==> src/rtl/axil_csr_timeout_guard_if.sv <==
// ---------------------------------------------------------------------------
// axil_csr_timeout_guard_if
// AXI-lite bus bundle used on both sides of the CSR timeout guard.
//   master modport : drives AW/W/AR channels and the B/R ready signals
//   slave  modport : drives AW/W/AR ready signals and the B/R channels
// Parameters ADDR_W / DATA_W set the address and data widths; the strobe is
// DATA_W/8 bits wide.
// ---------------------------------------------------------------------------
interface axil_csr_timeout_guard_if #(
    parameter int ADDR_W = 19,
    parameter int DATA_W = 64
);
    logic [ADDR_W-1:0]   awaddr;
    logic [2:0]          awprot;
    logic                awvalid;
    logic                awready;
    logic [DATA_W-1:0]   wdata;
    logic [DATA_W/8-1:0] wstrb;
    logic                wvalid;
    logic                wready;
    logic [1:0]          bresp;
    logic                bvalid;
    logic                bready;
    logic [ADDR_W-1:0]   araddr;
    logic [2:0]          arprot;
    logic                arvalid;
    logic                arready;
    logic [DATA_W-1:0]   rdata;
    logic [1:0]          rresp;
    logic                rvalid;
    logic                rready;

    modport master (
        output awaddr, awprot, awvalid, input awready,
        output wdata, wstrb, wvalid, input wready,
        input  bresp, bvalid, output bready,
        output araddr, arprot, arvalid, input arready,
        input  rdata, rresp, rvalid, output rready
    );

    modport slave (
        input  awaddr, awprot, awvalid, output awready,
        input  wdata, wstrb, wvalid, output wready,
        output bresp, bvalid, input bready,
        input  araddr, arprot, arvalid, output arready,
        output rdata, rresp, rvalid, input rready
    );
endinterface

==> src/rtl/axil_csr_timeout_guard.sv <==
// ---------------------------------------------------------------------------
// axil_csr_timeout_guard
// Pass-through AXI-lite guard between the host MMIO bridge and the CSR
// fabric. Every upstream transaction gets a completion: if the fabric does
// not answer within TIMEOUT_CYCLES a SLVERR response is returned upstream,
// the late downstream response is later absorbed, and debug statistics are
// captured.
// Ports:
//   clk, rst       : single clock, synchronous active-high reset
//   s_if           : upstream slave side (from the bridge)
//   m_if           : downstream master side (to the CSR fabric)
//   clr_stat       : pulse clearing the flags, counter and captured address
//   o_wr_timeout   : sticky, some write has timed out
//   o_rd_timeout   : sticky, some read has timed out
//   o_timeout_cnt  : saturating count of all timeouts
//   o_err_addr     : address of the most recent timed-out transaction
// TIMEOUT_CYCLES must lie in 2..65535.
// ---------------------------------------------------------------------------
module axil_csr_timeout_guard #(
    parameter int ADDR_W         = 19,
    parameter int DATA_W         = 64,
    parameter int TIMEOUT_CYCLES = 4096,
    parameter int CNT_W          = 16
) (
    input  logic                   clk,
    input  logic                   rst,
    axil_csr_timeout_guard_if.slave  s_if,
    axil_csr_timeout_guard_if.master m_if,
    input  logic                   clr_stat,
    output logic                   o_wr_timeout,
    output logic                   o_rd_timeout,
    output logic [CNT_W-1:0]       o_timeout_cnt,
    output logic [ADDR_W-1:0]      o_err_addr
);

    localparam int STRB_W = DATA_W / 8;
    localparam int TO_W   = 16;
    localparam logic [TO_W-1:0] TO_LIMIT    = TO_W'(TIMEOUT_CYCLES - 1);
    localparam logic [1:0]      RESP_SLVERR = 2'b10;

    typedef enum logic [1:0] {W_IDLE, W_ISSUE, W_WAIT, W_RESP} w_state_e;
    typedef enum logic [1:0] {R_IDLE, R_ISSUE, R_WAIT, R_RESP} r_state_e;

    // ---------------- write path state ----------------
    w_state_e            w_state_q;
    logic                s_awready_q, s_wready_q;
    logic                aw_got_q, w_got_q;
    logic [ADDR_W-1:0]   awaddr_q;
    logic [2:0]          awprot_q;
    logic [DATA_W-1:0]   wdata_q;
    logic [STRB_W-1:0]   wstrb_q;
    // Downstream payload is held separately so a fail-fast capture can never
    // disturb a stale transaction still presented to the fabric.
    logic [ADDR_W-1:0]   m_awaddr_q;
    logic [2:0]          m_awprot_q;
    logic [DATA_W-1:0]   m_wdata_q;
    logic [STRB_W-1:0]   m_wstrb_q;
    logic                m_awvalid_q, m_wvalid_q, m_bready_q;
    logic                s_bvalid_q;
    logic [1:0]          s_bresp_q;
    logic [TO_W-1:0]     wcnt_q;
    logic                wr_stale_q;

    // ---------------- read path state ----------------
    r_state_e            r_state_q;
    logic                s_arready_q;
    logic [ADDR_W-1:0]   m_araddr_q;
    logic [2:0]          m_arprot_q;
    logic                m_arvalid_q, m_rready_q;
    logic                s_rvalid_q;
    logic [DATA_W-1:0]   s_rdata_q;
    logic [1:0]          s_rresp_q;
    logic [TO_W-1:0]     rcnt_q;
    logic                rd_stale_q;

    // ---------------- status ----------------
    logic                wr_flag_q, wr_flag_d;
    logic                rd_flag_q, rd_flag_d;
    logic [CNT_W-1:0]    cnt_q, cnt_d;
    logic [ADDR_W-1:0]   err_addr_q, err_addr_d;
    logic [CNT_W:0]      cnt_base_s, cnt_sum_s;
    logic [1:0]          inc_s;

    // ---------------- handshake / event decode ----------------
    logic aw_hs_s, w_hs_s, aw_have_s, w_have_s, m_b_hs_s, wr_to_s;
    logic ar_hs_s, m_r_hs_s, rd_to_s;

    assign aw_hs_s   = s_if.awvalid && s_awready_q;
    assign w_hs_s    = s_if.wvalid && s_wready_q;
    assign aw_have_s = aw_got_q || aw_hs_s;
    assign w_have_s  = w_got_q || w_hs_s;
    assign m_b_hs_s  = m_if.bvalid && m_bready_q;
    // A response in the limit cycle wins over the timeout.
    assign wr_to_s   = ((w_state_q == W_ISSUE) || (w_state_q == W_WAIT)) &&
                       (wcnt_q == TO_LIMIT) && !m_b_hs_s;

    assign ar_hs_s   = s_if.arvalid && s_arready_q;
    assign m_r_hs_s  = m_if.rvalid && m_rready_q;
    assign rd_to_s   = ((r_state_q == R_ISSUE) || (r_state_q == R_WAIT)) &&
                       (rcnt_q == TO_LIMIT) && !m_r_hs_s;

    // ---------------- output wiring ----------------
    assign s_if.awready  = s_awready_q;
    assign s_if.wready   = s_wready_q;
    assign s_if.bvalid   = s_bvalid_q;
    assign s_if.bresp    = s_bresp_q;
    assign s_if.arready  = s_arready_q;
    assign s_if.rvalid   = s_rvalid_q;
    assign s_if.rdata    = s_rdata_q;
    assign s_if.rresp    = s_rresp_q;

    assign m_if.awaddr   = m_awaddr_q;
    assign m_if.awprot   = m_awprot_q;
    assign m_if.awvalid  = m_awvalid_q;
    assign m_if.wdata    = m_wdata_q;
    assign m_if.wstrb    = m_wstrb_q;
    assign m_if.wvalid   = m_wvalid_q;
    assign m_if.bready   = m_bready_q;
    assign m_if.araddr   = m_araddr_q;
    assign m_if.arprot   = m_arprot_q;
    assign m_if.arvalid  = m_arvalid_q;
    assign m_if.rready   = m_rready_q;

    assign o_wr_timeout  = wr_flag_q;
    assign o_rd_timeout  = rd_flag_q;
    assign o_timeout_cnt = cnt_q;
    assign o_err_addr    = err_addr_q;

    // Write FSM: capture AW/W, issue downstream, time out, absorb late B.
    always_ff @(posedge clk) begin
        if (rst) begin
            w_state_q   <= W_IDLE;
            s_awready_q <= 1'b0;
            s_wready_q  <= 1'b0;
            aw_got_q    <= 1'b0;
            w_got_q     <= 1'b0;
            awaddr_q    <= {ADDR_W{1'b0}};
            awprot_q    <= 3'b000;
            wdata_q     <= {DATA_W{1'b0}};
            wstrb_q     <= {STRB_W{1'b0}};
            m_awaddr_q  <= {ADDR_W{1'b0}};
            m_awprot_q  <= 3'b000;
            m_wdata_q   <= {DATA_W{1'b0}};
            m_wstrb_q   <= {STRB_W{1'b0}};
            m_awvalid_q <= 1'b0;
            m_wvalid_q  <= 1'b0;
            m_bready_q  <= 1'b0;
            s_bvalid_q  <= 1'b0;
            s_bresp_q   <= 2'b00;
            wcnt_q      <= {TO_W{1'b0}};
            wr_stale_q  <= 1'b0;
        end else begin
            // Downstream valids drop only on acceptance, in any state.
            if (m_awvalid_q && m_if.awready) begin
                m_awvalid_q <= 1'b0;
            end
            if (m_wvalid_q && m_if.wready) begin
                m_wvalid_q <= 1'b0;
            end
            // Late B of a timed-out write is swallowed here.
            if (wr_stale_q && m_b_hs_s) begin
                wr_stale_q <= 1'b0;
                m_bready_q <= 1'b0;
            end
            case (w_state_q)
                W_IDLE: begin
                    if (aw_hs_s) begin
                        awaddr_q <= s_if.awaddr;
                        awprot_q <= s_if.awprot;
                    end
                    if (w_hs_s) begin
                        wdata_q <= s_if.wdata;
                        wstrb_q <= s_if.wstrb;
                    end
                    if (aw_have_s && w_have_s) begin
                        aw_got_q    <= 1'b0;
                        w_got_q     <= 1'b0;
                        s_awready_q <= 1'b0;
                        s_wready_q  <= 1'b0;
                        if (wr_stale_q) begin
                            w_state_q  <= W_RESP;
                            s_bvalid_q <= 1'b1;
                            s_bresp_q  <= RESP_SLVERR;
                        end else begin
                            w_state_q   <= W_ISSUE;
                            m_awaddr_q  <= aw_got_q ? awaddr_q : s_if.awaddr;
                            m_awprot_q  <= aw_got_q ? awprot_q : s_if.awprot;
                            m_wdata_q   <= w_got_q ? wdata_q : s_if.wdata;
                            m_wstrb_q   <= w_got_q ? wstrb_q : s_if.wstrb;
                            m_awvalid_q <= 1'b1;
                            m_wvalid_q  <= 1'b1;
                            wcnt_q      <= {TO_W{1'b0}};
                        end
                    end else begin
                        aw_got_q    <= aw_have_s;
                        w_got_q     <= w_have_s;
                        s_awready_q <= !aw_have_s;
                        s_wready_q  <= !w_have_s;
                    end
                end
                W_ISSUE: begin
                    wcnt_q <= wcnt_q + 16'd1;
                    if (wr_to_s) begin
                        // The B is necessarily still outstanding, so the path goes stale.
                        w_state_q  <= W_RESP;
                        s_bvalid_q <= 1'b1;
                        s_bresp_q  <= RESP_SLVERR;
                        m_bready_q <= 1'b1;
                        wr_stale_q <= 1'b1;
                    end else if ((!m_awvalid_q || m_if.awready) &&
                                 (!m_wvalid_q || m_if.wready)) begin
                        w_state_q  <= W_WAIT;
                        m_bready_q <= 1'b1;
                    end else begin
                        w_state_q <= W_ISSUE;
                    end
                end
                W_WAIT: begin
                    wcnt_q <= wcnt_q + 16'd1;
                    if (m_b_hs_s) begin
                        w_state_q  <= W_RESP;
                        s_bvalid_q <= 1'b1;
                        s_bresp_q  <= m_if.bresp;
                        m_bready_q <= 1'b0;
                    end else if (wr_to_s) begin
                        w_state_q  <= W_RESP;
                        s_bvalid_q <= 1'b1;
                        s_bresp_q  <= RESP_SLVERR;
                        wr_stale_q <= 1'b1;
                    end else begin
                        w_state_q <= W_WAIT;
                    end
                end
                W_RESP: begin
                    if (s_if.bready) begin
                        s_bvalid_q  <= 1'b0;
                        s_awready_q <= 1'b1;
                        s_wready_q  <= 1'b1;
                        w_state_q   <= W_IDLE;
                    end else begin
                        w_state_q <= W_RESP;
                    end
                end
                default: begin
                    w_state_q <= W_IDLE;
                end
            endcase
        end
    end

    // Read FSM: capture AR, issue downstream, time out, absorb late R.
    always_ff @(posedge clk) begin
        if (rst) begin
            r_state_q   <= R_IDLE;
            s_arready_q <= 1'b0;
            m_araddr_q  <= {ADDR_W{1'b0}};
            m_arprot_q  <= 3'b000;
            m_arvalid_q <= 1'b0;
            m_rready_q  <= 1'b0;
            s_rvalid_q  <= 1'b0;
            s_rdata_q   <= {DATA_W{1'b0}};
            s_rresp_q   <= 2'b00;
            rcnt_q      <= {TO_W{1'b0}};
            rd_stale_q  <= 1'b0;
        end else begin
            if (m_arvalid_q && m_if.arready) begin
                m_arvalid_q <= 1'b0;
            end
            // Late R of a timed-out read is swallowed here.
            if (rd_stale_q && m_r_hs_s) begin
                rd_stale_q <= 1'b0;
                m_rready_q <= 1'b0;
            end
            case (r_state_q)
                R_IDLE: begin
                    if (ar_hs_s) begin
                        s_arready_q <= 1'b0;
                        if (rd_stale_q) begin
                            r_state_q  <= R_RESP;
                            s_rvalid_q <= 1'b1;
                            s_rdata_q  <= {DATA_W{1'b1}};
                            s_rresp_q  <= RESP_SLVERR;
                        end else begin
                            r_state_q   <= R_ISSUE;
                            m_araddr_q  <= s_if.araddr;
                            m_arprot_q  <= s_if.arprot;
                            m_arvalid_q <= 1'b1;
                            rcnt_q      <= {TO_W{1'b0}};
                        end
                    end else begin
                        s_arready_q <= 1'b1;
                    end
                end
                R_ISSUE: begin
                    rcnt_q <= rcnt_q + 16'd1;
                    if (rd_to_s) begin
                        r_state_q  <= R_RESP;
                        s_rvalid_q <= 1'b1;
                        s_rdata_q  <= {DATA_W{1'b1}};
                        s_rresp_q  <= RESP_SLVERR;
                        m_rready_q <= 1'b1;
                        rd_stale_q <= 1'b1;
                    end else if (!m_arvalid_q || m_if.arready) begin
                        r_state_q  <= R_WAIT;
                        m_rready_q <= 1'b1;
                    end else begin
                        r_state_q <= R_ISSUE;
                    end
                end
                R_WAIT: begin
                    rcnt_q <= rcnt_q + 16'd1;
                    if (m_r_hs_s) begin
                        r_state_q  <= R_RESP;
                        s_rvalid_q <= 1'b1;
                        s_rdata_q  <= m_if.rdata;
                        s_rresp_q  <= m_if.rresp;
                        m_rready_q <= 1'b0;
                    end else if (rd_to_s) begin
                        r_state_q  <= R_RESP;
                        s_rvalid_q <= 1'b1;
                        s_rdata_q  <= {DATA_W{1'b1}};
                        s_rresp_q  <= RESP_SLVERR;
                        rd_stale_q <= 1'b1;
                    end else begin
                        r_state_q <= R_WAIT;
                    end
                end
                R_RESP: begin
                    if (s_if.rready) begin
                        s_rvalid_q  <= 1'b0;
                        s_arready_q <= 1'b1;
                        r_state_q   <= R_IDLE;
                    end else begin
                        r_state_q <= R_RESP;
                    end
                end
                default: begin
                    r_state_q <= R_IDLE;
                end
            endcase
        end
    end

    assign inc_s = {1'b0, wr_to_s} + {1'b0, rd_to_s};

    // Status next-state: timeouts take priority over a coincident clear.
    always_comb begin
        cnt_base_s = {(CNT_W+1){1'b0}};
        cnt_sum_s  = {(CNT_W+1){1'b0}};
        cnt_d      = cnt_q;
        wr_flag_d  = wr_flag_q;
        rd_flag_d  = rd_flag_q;
        err_addr_d = err_addr_q;

        if (clr_stat) begin
            cnt_base_s = {(CNT_W+1){1'b0}};
        end else begin
            cnt_base_s = {1'b0, cnt_q};
        end
        cnt_sum_s = cnt_base_s + (CNT_W+1)'(inc_s);
        // Saturate instead of wrapping.
        if (cnt_sum_s[CNT_W]) begin
            cnt_d = {CNT_W{1'b1}};
        end else begin
            cnt_d = cnt_sum_s[CNT_W-1:0];
        end

        wr_flag_d = (wr_flag_q && !clr_stat) || wr_to_s;
        rd_flag_d = (rd_flag_q && !clr_stat) || rd_to_s;

        // Read address wins when both paths time out together.
        if (rd_to_s) begin
            err_addr_d = m_araddr_q;
        end else if (wr_to_s) begin
            err_addr_d = m_awaddr_q;
        end else if (clr_stat) begin
            err_addr_d = {ADDR_W{1'b0}};
        end else begin
            err_addr_d = err_addr_q;
        end
    end

    // Status registers.
    always_ff @(posedge clk) begin
        if (rst) begin
            wr_flag_q  <= 1'b0;
            rd_flag_q  <= 1'b0;
            cnt_q      <= {CNT_W{1'b0}};
            err_addr_q <= {ADDR_W{1'b0}};
        end else begin
            wr_flag_q  <= wr_flag_d;
            rd_flag_q  <= rd_flag_d;
            cnt_q      <= cnt_d;
            err_addr_q <= err_addr_d;
        end
    end

endmodule

==> src/flat_wrapper.sv <==
// flat-port wrapper written by rule: the top's interface ports become plain ports
module axil_csr_timeout_guard_flat 
#(
    parameter int ADDR_W         = 19,
    parameter int DATA_W         = 64,
    parameter int TIMEOUT_CYCLES = 4096,
    parameter int CNT_W          = 16
)
  (clk, rst, clr_stat, o_wr_timeout, o_rd_timeout, o_timeout_cnt, o_err_addr, s_if_awaddr, s_if_awprot, s_if_awvalid, s_if_awready, s_if_wdata, s_if_wstrb, s_if_wvalid, s_if_wready, s_if_bresp, s_if_bvalid, s_if_bready, s_if_araddr, s_if_arprot, s_if_arvalid, s_if_arready, s_if_rdata, s_if_rresp, s_if_rvalid, s_if_rready, m_if_awaddr, m_if_awprot, m_if_awvalid, m_if_awready, m_if_wdata, m_if_wstrb, m_if_wvalid, m_if_wready, m_if_bresp, m_if_bvalid, m_if_bready, m_if_araddr, m_if_arprot, m_if_arvalid, m_if_arready, m_if_rdata, m_if_rresp, m_if_rvalid, m_if_rready);
  axil_csr_timeout_guard_if #(.ADDR_W(ADDR_W), .DATA_W(DATA_W)) s_if_i ();
  axil_csr_timeout_guard_if #(.ADDR_W(ADDR_W), .DATA_W(DATA_W)) m_if_i ();
  input  logic clk;
  input  logic rst;
  input  logic clr_stat;
  output logic o_wr_timeout;
  output logic o_rd_timeout;
  output logic [CNT_W-1:0] o_timeout_cnt;
  output logic [ADDR_W-1:0] o_err_addr;
  input wire logic [$bits(s_if_i.awaddr)-1:0] s_if_awaddr;
  input wire logic [$bits(s_if_i.awprot)-1:0] s_if_awprot;
  input wire logic [$bits(s_if_i.awvalid)-1:0] s_if_awvalid;
  output wire logic [$bits(s_if_i.awready)-1:0] s_if_awready;
  input wire logic [$bits(s_if_i.wdata)-1:0] s_if_wdata;
  input wire logic [$bits(s_if_i.wstrb)-1:0] s_if_wstrb;
  input wire logic [$bits(s_if_i.wvalid)-1:0] s_if_wvalid;
  output wire logic [$bits(s_if_i.wready)-1:0] s_if_wready;
  output wire logic [$bits(s_if_i.bresp)-1:0] s_if_bresp;
  output wire logic [$bits(s_if_i.bvalid)-1:0] s_if_bvalid;
  input wire logic [$bits(s_if_i.bready)-1:0] s_if_bready;
  input wire logic [$bits(s_if_i.araddr)-1:0] s_if_araddr;
  input wire logic [$bits(s_if_i.arprot)-1:0] s_if_arprot;
  input wire logic [$bits(s_if_i.arvalid)-1:0] s_if_arvalid;
  output wire logic [$bits(s_if_i.arready)-1:0] s_if_arready;
  output wire logic [$bits(s_if_i.rdata)-1:0] s_if_rdata;
  output wire logic [$bits(s_if_i.rresp)-1:0] s_if_rresp;
  output wire logic [$bits(s_if_i.rvalid)-1:0] s_if_rvalid;
  input wire logic [$bits(s_if_i.rready)-1:0] s_if_rready;
  output wire logic [$bits(m_if_i.awaddr)-1:0] m_if_awaddr;
  output wire logic [$bits(m_if_i.awprot)-1:0] m_if_awprot;
  output wire logic [$bits(m_if_i.awvalid)-1:0] m_if_awvalid;
  input wire logic [$bits(m_if_i.awready)-1:0] m_if_awready;
  output wire logic [$bits(m_if_i.wdata)-1:0] m_if_wdata;
  output wire logic [$bits(m_if_i.wstrb)-1:0] m_if_wstrb;
  output wire logic [$bits(m_if_i.wvalid)-1:0] m_if_wvalid;
  input wire logic [$bits(m_if_i.wready)-1:0] m_if_wready;
  input wire logic [$bits(m_if_i.bresp)-1:0] m_if_bresp;
  input wire logic [$bits(m_if_i.bvalid)-1:0] m_if_bvalid;
  output wire logic [$bits(m_if_i.bready)-1:0] m_if_bready;
  output wire logic [$bits(m_if_i.araddr)-1:0] m_if_araddr;
  output wire logic [$bits(m_if_i.arprot)-1:0] m_if_arprot;
  output wire logic [$bits(m_if_i.arvalid)-1:0] m_if_arvalid;
  input wire logic [$bits(m_if_i.arready)-1:0] m_if_arready;
  input wire logic [$bits(m_if_i.rdata)-1:0] m_if_rdata;
  input wire logic [$bits(m_if_i.rresp)-1:0] m_if_rresp;
  input wire logic [$bits(m_if_i.rvalid)-1:0] m_if_rvalid;
  output wire logic [$bits(m_if_i.rready)-1:0] m_if_rready;
  assign s_if_i.awaddr = s_if_awaddr;
  assign s_if_i.awprot = s_if_awprot;
  assign s_if_i.awvalid = s_if_awvalid;
  assign s_if_awready = s_if_i.awready;
  assign s_if_i.wdata = s_if_wdata;
  assign s_if_i.wstrb = s_if_wstrb;
  assign s_if_i.wvalid = s_if_wvalid;
  assign s_if_wready = s_if_i.wready;
  assign s_if_bresp = s_if_i.bresp;
  assign s_if_bvalid = s_if_i.bvalid;
  assign s_if_i.bready = s_if_bready;
  assign s_if_i.araddr = s_if_araddr;
  assign s_if_i.arprot = s_if_arprot;
  assign s_if_i.arvalid = s_if_arvalid;
  assign s_if_arready = s_if_i.arready;
  assign s_if_rdata = s_if_i.rdata;
  assign s_if_rresp = s_if_i.rresp;
  assign s_if_rvalid = s_if_i.rvalid;
  assign s_if_i.rready = s_if_rready;
  assign m_if_awaddr = m_if_i.awaddr;
  assign m_if_awprot = m_if_i.awprot;
  assign m_if_awvalid = m_if_i.awvalid;
  assign m_if_i.awready = m_if_awready;
  assign m_if_wdata = m_if_i.wdata;
  assign m_if_wstrb = m_if_i.wstrb;
  assign m_if_wvalid = m_if_i.wvalid;
  assign m_if_i.wready = m_if_wready;
  assign m_if_i.bresp = m_if_bresp;
  assign m_if_i.bvalid = m_if_bvalid;
  assign m_if_bready = m_if_i.bready;
  assign m_if_araddr = m_if_i.araddr;
  assign m_if_arprot = m_if_i.arprot;
  assign m_if_arvalid = m_if_i.arvalid;
  assign m_if_i.arready = m_if_arready;
  assign m_if_i.rdata = m_if_rdata;
  assign m_if_i.rresp = m_if_rresp;
  assign m_if_i.rvalid = m_if_rvalid;
  assign m_if_rready = m_if_i.rready;
  axil_csr_timeout_guard #(.ADDR_W(ADDR_W), .DATA_W(DATA_W), .TIMEOUT_CYCLES(TIMEOUT_CYCLES), .CNT_W(CNT_W)) u_core (.clk(clk), .rst(rst), .s_if(s_if_i), .m_if(m_if_i), .clr_stat(clr_stat), .o_wr_timeout(o_wr_timeout), .o_rd_timeout(o_rd_timeout), .o_timeout_cnt(o_timeout_cnt), .o_err_addr(o_err_addr));
endmodule
==> config.mk <==
export PLATFORM = ihp-sg13g2
export DESIGN_NAME = axil_csr_timeout_guard_flat
export DESIGN_NICKNAME = d
export VERILOG_FILES = /design/src/rtl/axil_csr_timeout_guard_if.sv /design/src/rtl/axil_csr_timeout_guard.sv /design/src/flat_wrapper.sv
export SDC_FILE = /design/constraint.sdc
export NUM_CORES = 1
export LEC_CHECK = 0
export BUFFER_PORTS_ARGS = -buffer_cell sg13g2_buf_2
export CAP_MARGIN = 20
export CELL_PAD_IN_SITES_DETAIL_PLACEMENT = 2
export CELL_PAD_IN_SITES_GLOBAL_PLACEMENT = 2
export CORE_MARGIN = 35
export CORE_UTILIZATION = 38
export DETAILED_ROUTE_END_ITERATION = 8
export PLACE_DENSITY = 0.95
export SETUP_SLACK_MARGIN = 0.4
export SYNTH_ARGS = -nofsm -noshare
export SYNTH_HDL_FRONTEND = slang
export SYNTH_SLANG_ARGS = --single-unit
==> constraint.sdc <==
create_clock -name clk -period 2.5 [get_ports clk]
set_input_delay 0.125 -clock clk [delete_from_list [all_inputs] [get_ports clk]]
set_output_delay 0.125 -clock clk [all_outputs]
set_load 0.02 [all_outputs]
==> results.cfg <==
[outcome]
status = completed

[drt]
vias_per_cell = 6.30
drt-pass1-iter-count = 5
dr_wl_metal4_um = 4620
antenna_left = 0
wl_per_cell_um = 44.3
drtIter0Drc = 1323
metal2_length_um = 67200
drc = 0
vias = 18500
routed_wl_um = 130000
dr_wl_metal3_um = 58000

[clock_network]
tritoncts = built
max-clock-path-buffers = 3
cts_made_buffers = 55
clk_transition_reported_paths_ps = 30
clk_latency_ps = 290
cts-root-buf = buf_16
htree_num_levels = 3
clkSinkCount = 365

[floorplanning]
ios = 428
die_w_um = 358
core_area_mm2 = 0.0815
taps = 0
die_h_um = 358
placement_rows = 75
fp.dieArea_mm2 = 0.128
initial_core_util = 0.387

[timing]
slew_headroom = 0.810
finalMaxSlewViolations = 0
rsz0062_at_grt = true
finalSetupTns_ps = 0
fin_crit_sh = 0.821
finalCriticalPeriod_ps = 2050
hold_viol_final = 0
drv_fanout = 0
worstMarginPinSlew_ps = 477
fmax_mhz = 487
finClkSkew_ps = 16.1
setup_viol = 0

[setup_path]
worst-endpoint-required_ps = 2600
cpLargestDelayFamily = simple AND/OR/NAND/NOR gates
slowest_stage = buf_1
cp-end-kind = register
crit_top_cell = buf_1
cp_cell_sequence = nand4_1, nor2_1, and3_1, buf_1, buf_1, a221oi_1, nor3_1
critPathArrivalTime_ps = 2150
max_stage_delay_ps = 260
path_class = reg2reg
start_kind = register
critPathMaxFanout = 8
path_buf_inv = 2

[yosys]
ys_ff_latch = 365
syn_avg_cell_area_um2 = 16.0
synthCells = 1968
synthDistinctLibCells = 32
synth_ff_type = dfrbpq_1
synth-seq-area-share = 0.567
syn_area_mm2 = 0.0315
synth_warnings = 1

[finish]
antenna_cells = 0
instances_no_fill = 2932
final_area_mm2 = 0.0421
fin_nets = 3128
layout-drive-gt1-share = 0.178
syn_to_final_growth_pct = 33.5
nFillCells = 5139
final_util = 0.516
seq_area_mm2 = 0.0179
multi_input_area_mm2 = 0.0123

[pwr]
pwr-share-clk = 0.309
ir_drop_mv = 8.97
intPower_mw = 13.1
p_seq_frac = 0.525
switching_power_mw = 4.33
swShare = 0.249
power.total_mw = 17.4
p_per_area_mw_per_mm2 = 414
pwr-share-comb = 0.167
leakagePower_nw = 2660

[placement]
dp_cells = 2806
place.gp.congestion = 0.639
placed_area_mm2 = 0.0383
hpwl_um = 85600
port_buffers = 427

[worst_hold_path]
worstHoldPathType = in2reg

[global_route]
grt_use_total = 0.128
antenna_found_initial = 0
grt_pass1_vias = 19300
grt_pass1_wl_um = 181000
grt_max_degree = 9
overflow = 0

[job]
maxCapViolCount = 0
==> cell type report <==
cell class                 count  area share
inverter                      18     0.00233
sequential                   365       0.425
timing repair buffer         701       0.155
clock buffer                  58      0.0620
multi-input combinational   1425       0.293
tie                          365      0.0630
==> cell families after synthesis <==
group / Yosys count / share of synthesized area
simple gates: 925 / 0.235
compound gates: 465 / 0.139
flops: 365 / 0.567
buf+inv: 177 / 0.0424
xor+xnor: 33 / 0.0152
mux: 2 / 0.00115
other cells: 1 / 0.000230
==> layer usage <==
layer   GRT usage  part of all wire  vias up
Metal1          -                 -     8399
Metal5   0.000240            0.0012        -
Metal2      0.316              0.52     9441
Metal3      0.201              0.45      623
Metal4    0.00476             0.035       10
==> through the flow <==
stage	hold slack, ps	worst slack, ps
2_1_floorplan	231	961
3_3_place_gp	285	520
3_5_place_dp	292	322
4_1_cts	0.0148	430
5_1_grt	4.05	374
6_report	34.5	448
==> flip-flops by register name, summed over array words and instances (netlist names), 3 cells and up <==
signal	cells
u_core.s_if.rdata	64
u_core.m_if.awaddr	19
u_core.m_if.wstrb	8
u_core.o_err_addr	19
u_core.m_if.araddr	19
u_core.wstrb_q	8
u_core.awaddr_q	19
u_core.wcnt_q	16
u_core.o_timeout_cnt	16
u_core.m_if.arprot	3
u_core.m_if.wdata	64
u_core.rcnt_q	16
u_core.m_if.awprot	3
u_core.wdata_q	64
u_core.awprot_q	3
==> placed cells by master (no fill, tap or decap), drive strengths merged <==
cell type	synthesis	routed
buf	159	698
nor2	390	390
dfrbpq	365	365
tiehi	1	365
a21oi	337	337
nand2	281	281
and2	109	109
o21ai	97	97
dlygate4sd3	0	61
nor3	33	33
nand3	29	29
and3	26	26
a221oi	25	25
xor2	23	23
inv	18	18
nand4	14	14
xnor2	10	10
nor2b	10	10
and4	10	10
nand2b	6	6
a22oi	5	5
nand3b	5	5
or2	5	5
nor4	4	4
or3	3	3
mux2	2	2
a21o	1	1
==> worst reg2reg max path, stage delays in order, from the launching register on <==
cell and delay, ps:
dfrbpq_1 230, nand4_1 210, nor2_1 230, and3_1 240, buf_1 220, buf_1 260, a221oi_1 220, nor3_1 260
==> synth_stat cells, drive strengths merged (10+ instances only) <==
master,count,share of area
and2,109,0.031
dfrbpq,365,0.57
a221oi,25,0.012
nor2,390,0.090
xor2,23,0.011
and4,10,0.0046
o21ai,97,0.028
nand2,281,0.065
nor3,33,0.0097
a21oi,337,0.097
nor2b,10,0.0030
nand3,29,0.0083
xnor2,10,0.0046
and3,26,0.010
inv,18,0.0031
nand4,14,0.0048
buf,159,0.039
==> final timing paths <==
kind	start	end	slack [ps]	cells past startpoint
hold reg to reg	u_core.awaddr_q[3]	u_core.awaddr_q[3]	300	2
setup / recovery	u_core.wcnt_q[4]	u_core.o_err_addr[16]	450	7
hold / removal	s_if_awaddr[3]	u_core.awaddr_q[3]	30	3
setup reg to reg	u_core.wcnt_q[4]	u_core.o_err_addr[16]	450	7
==> power by group through the flow <==
stage | sequential [mW] | clock (mW) | combinational (mW)
after floorplan | 9.25 | 0 | 1.27
after global placement | 9.11 | 0 | 2.42
after detailed placement | 9.14 | 0 | 2.57
after CTS | 9.10 | 5.28 | 2.75
after global routing | 9.16 | 5.55 | 3.15
final | 9.13 | 5.37 | 2.90
==> what timing repair did <==
action	in CTS	in global routing
gates resized for setup	3	15
pin swaps	0	3
hold endpoints to repair	58	2
setup endpoints to repair	37	72
hold buffers	59	2
setup buffers	0	7
(Power assumes the default switching activity.)
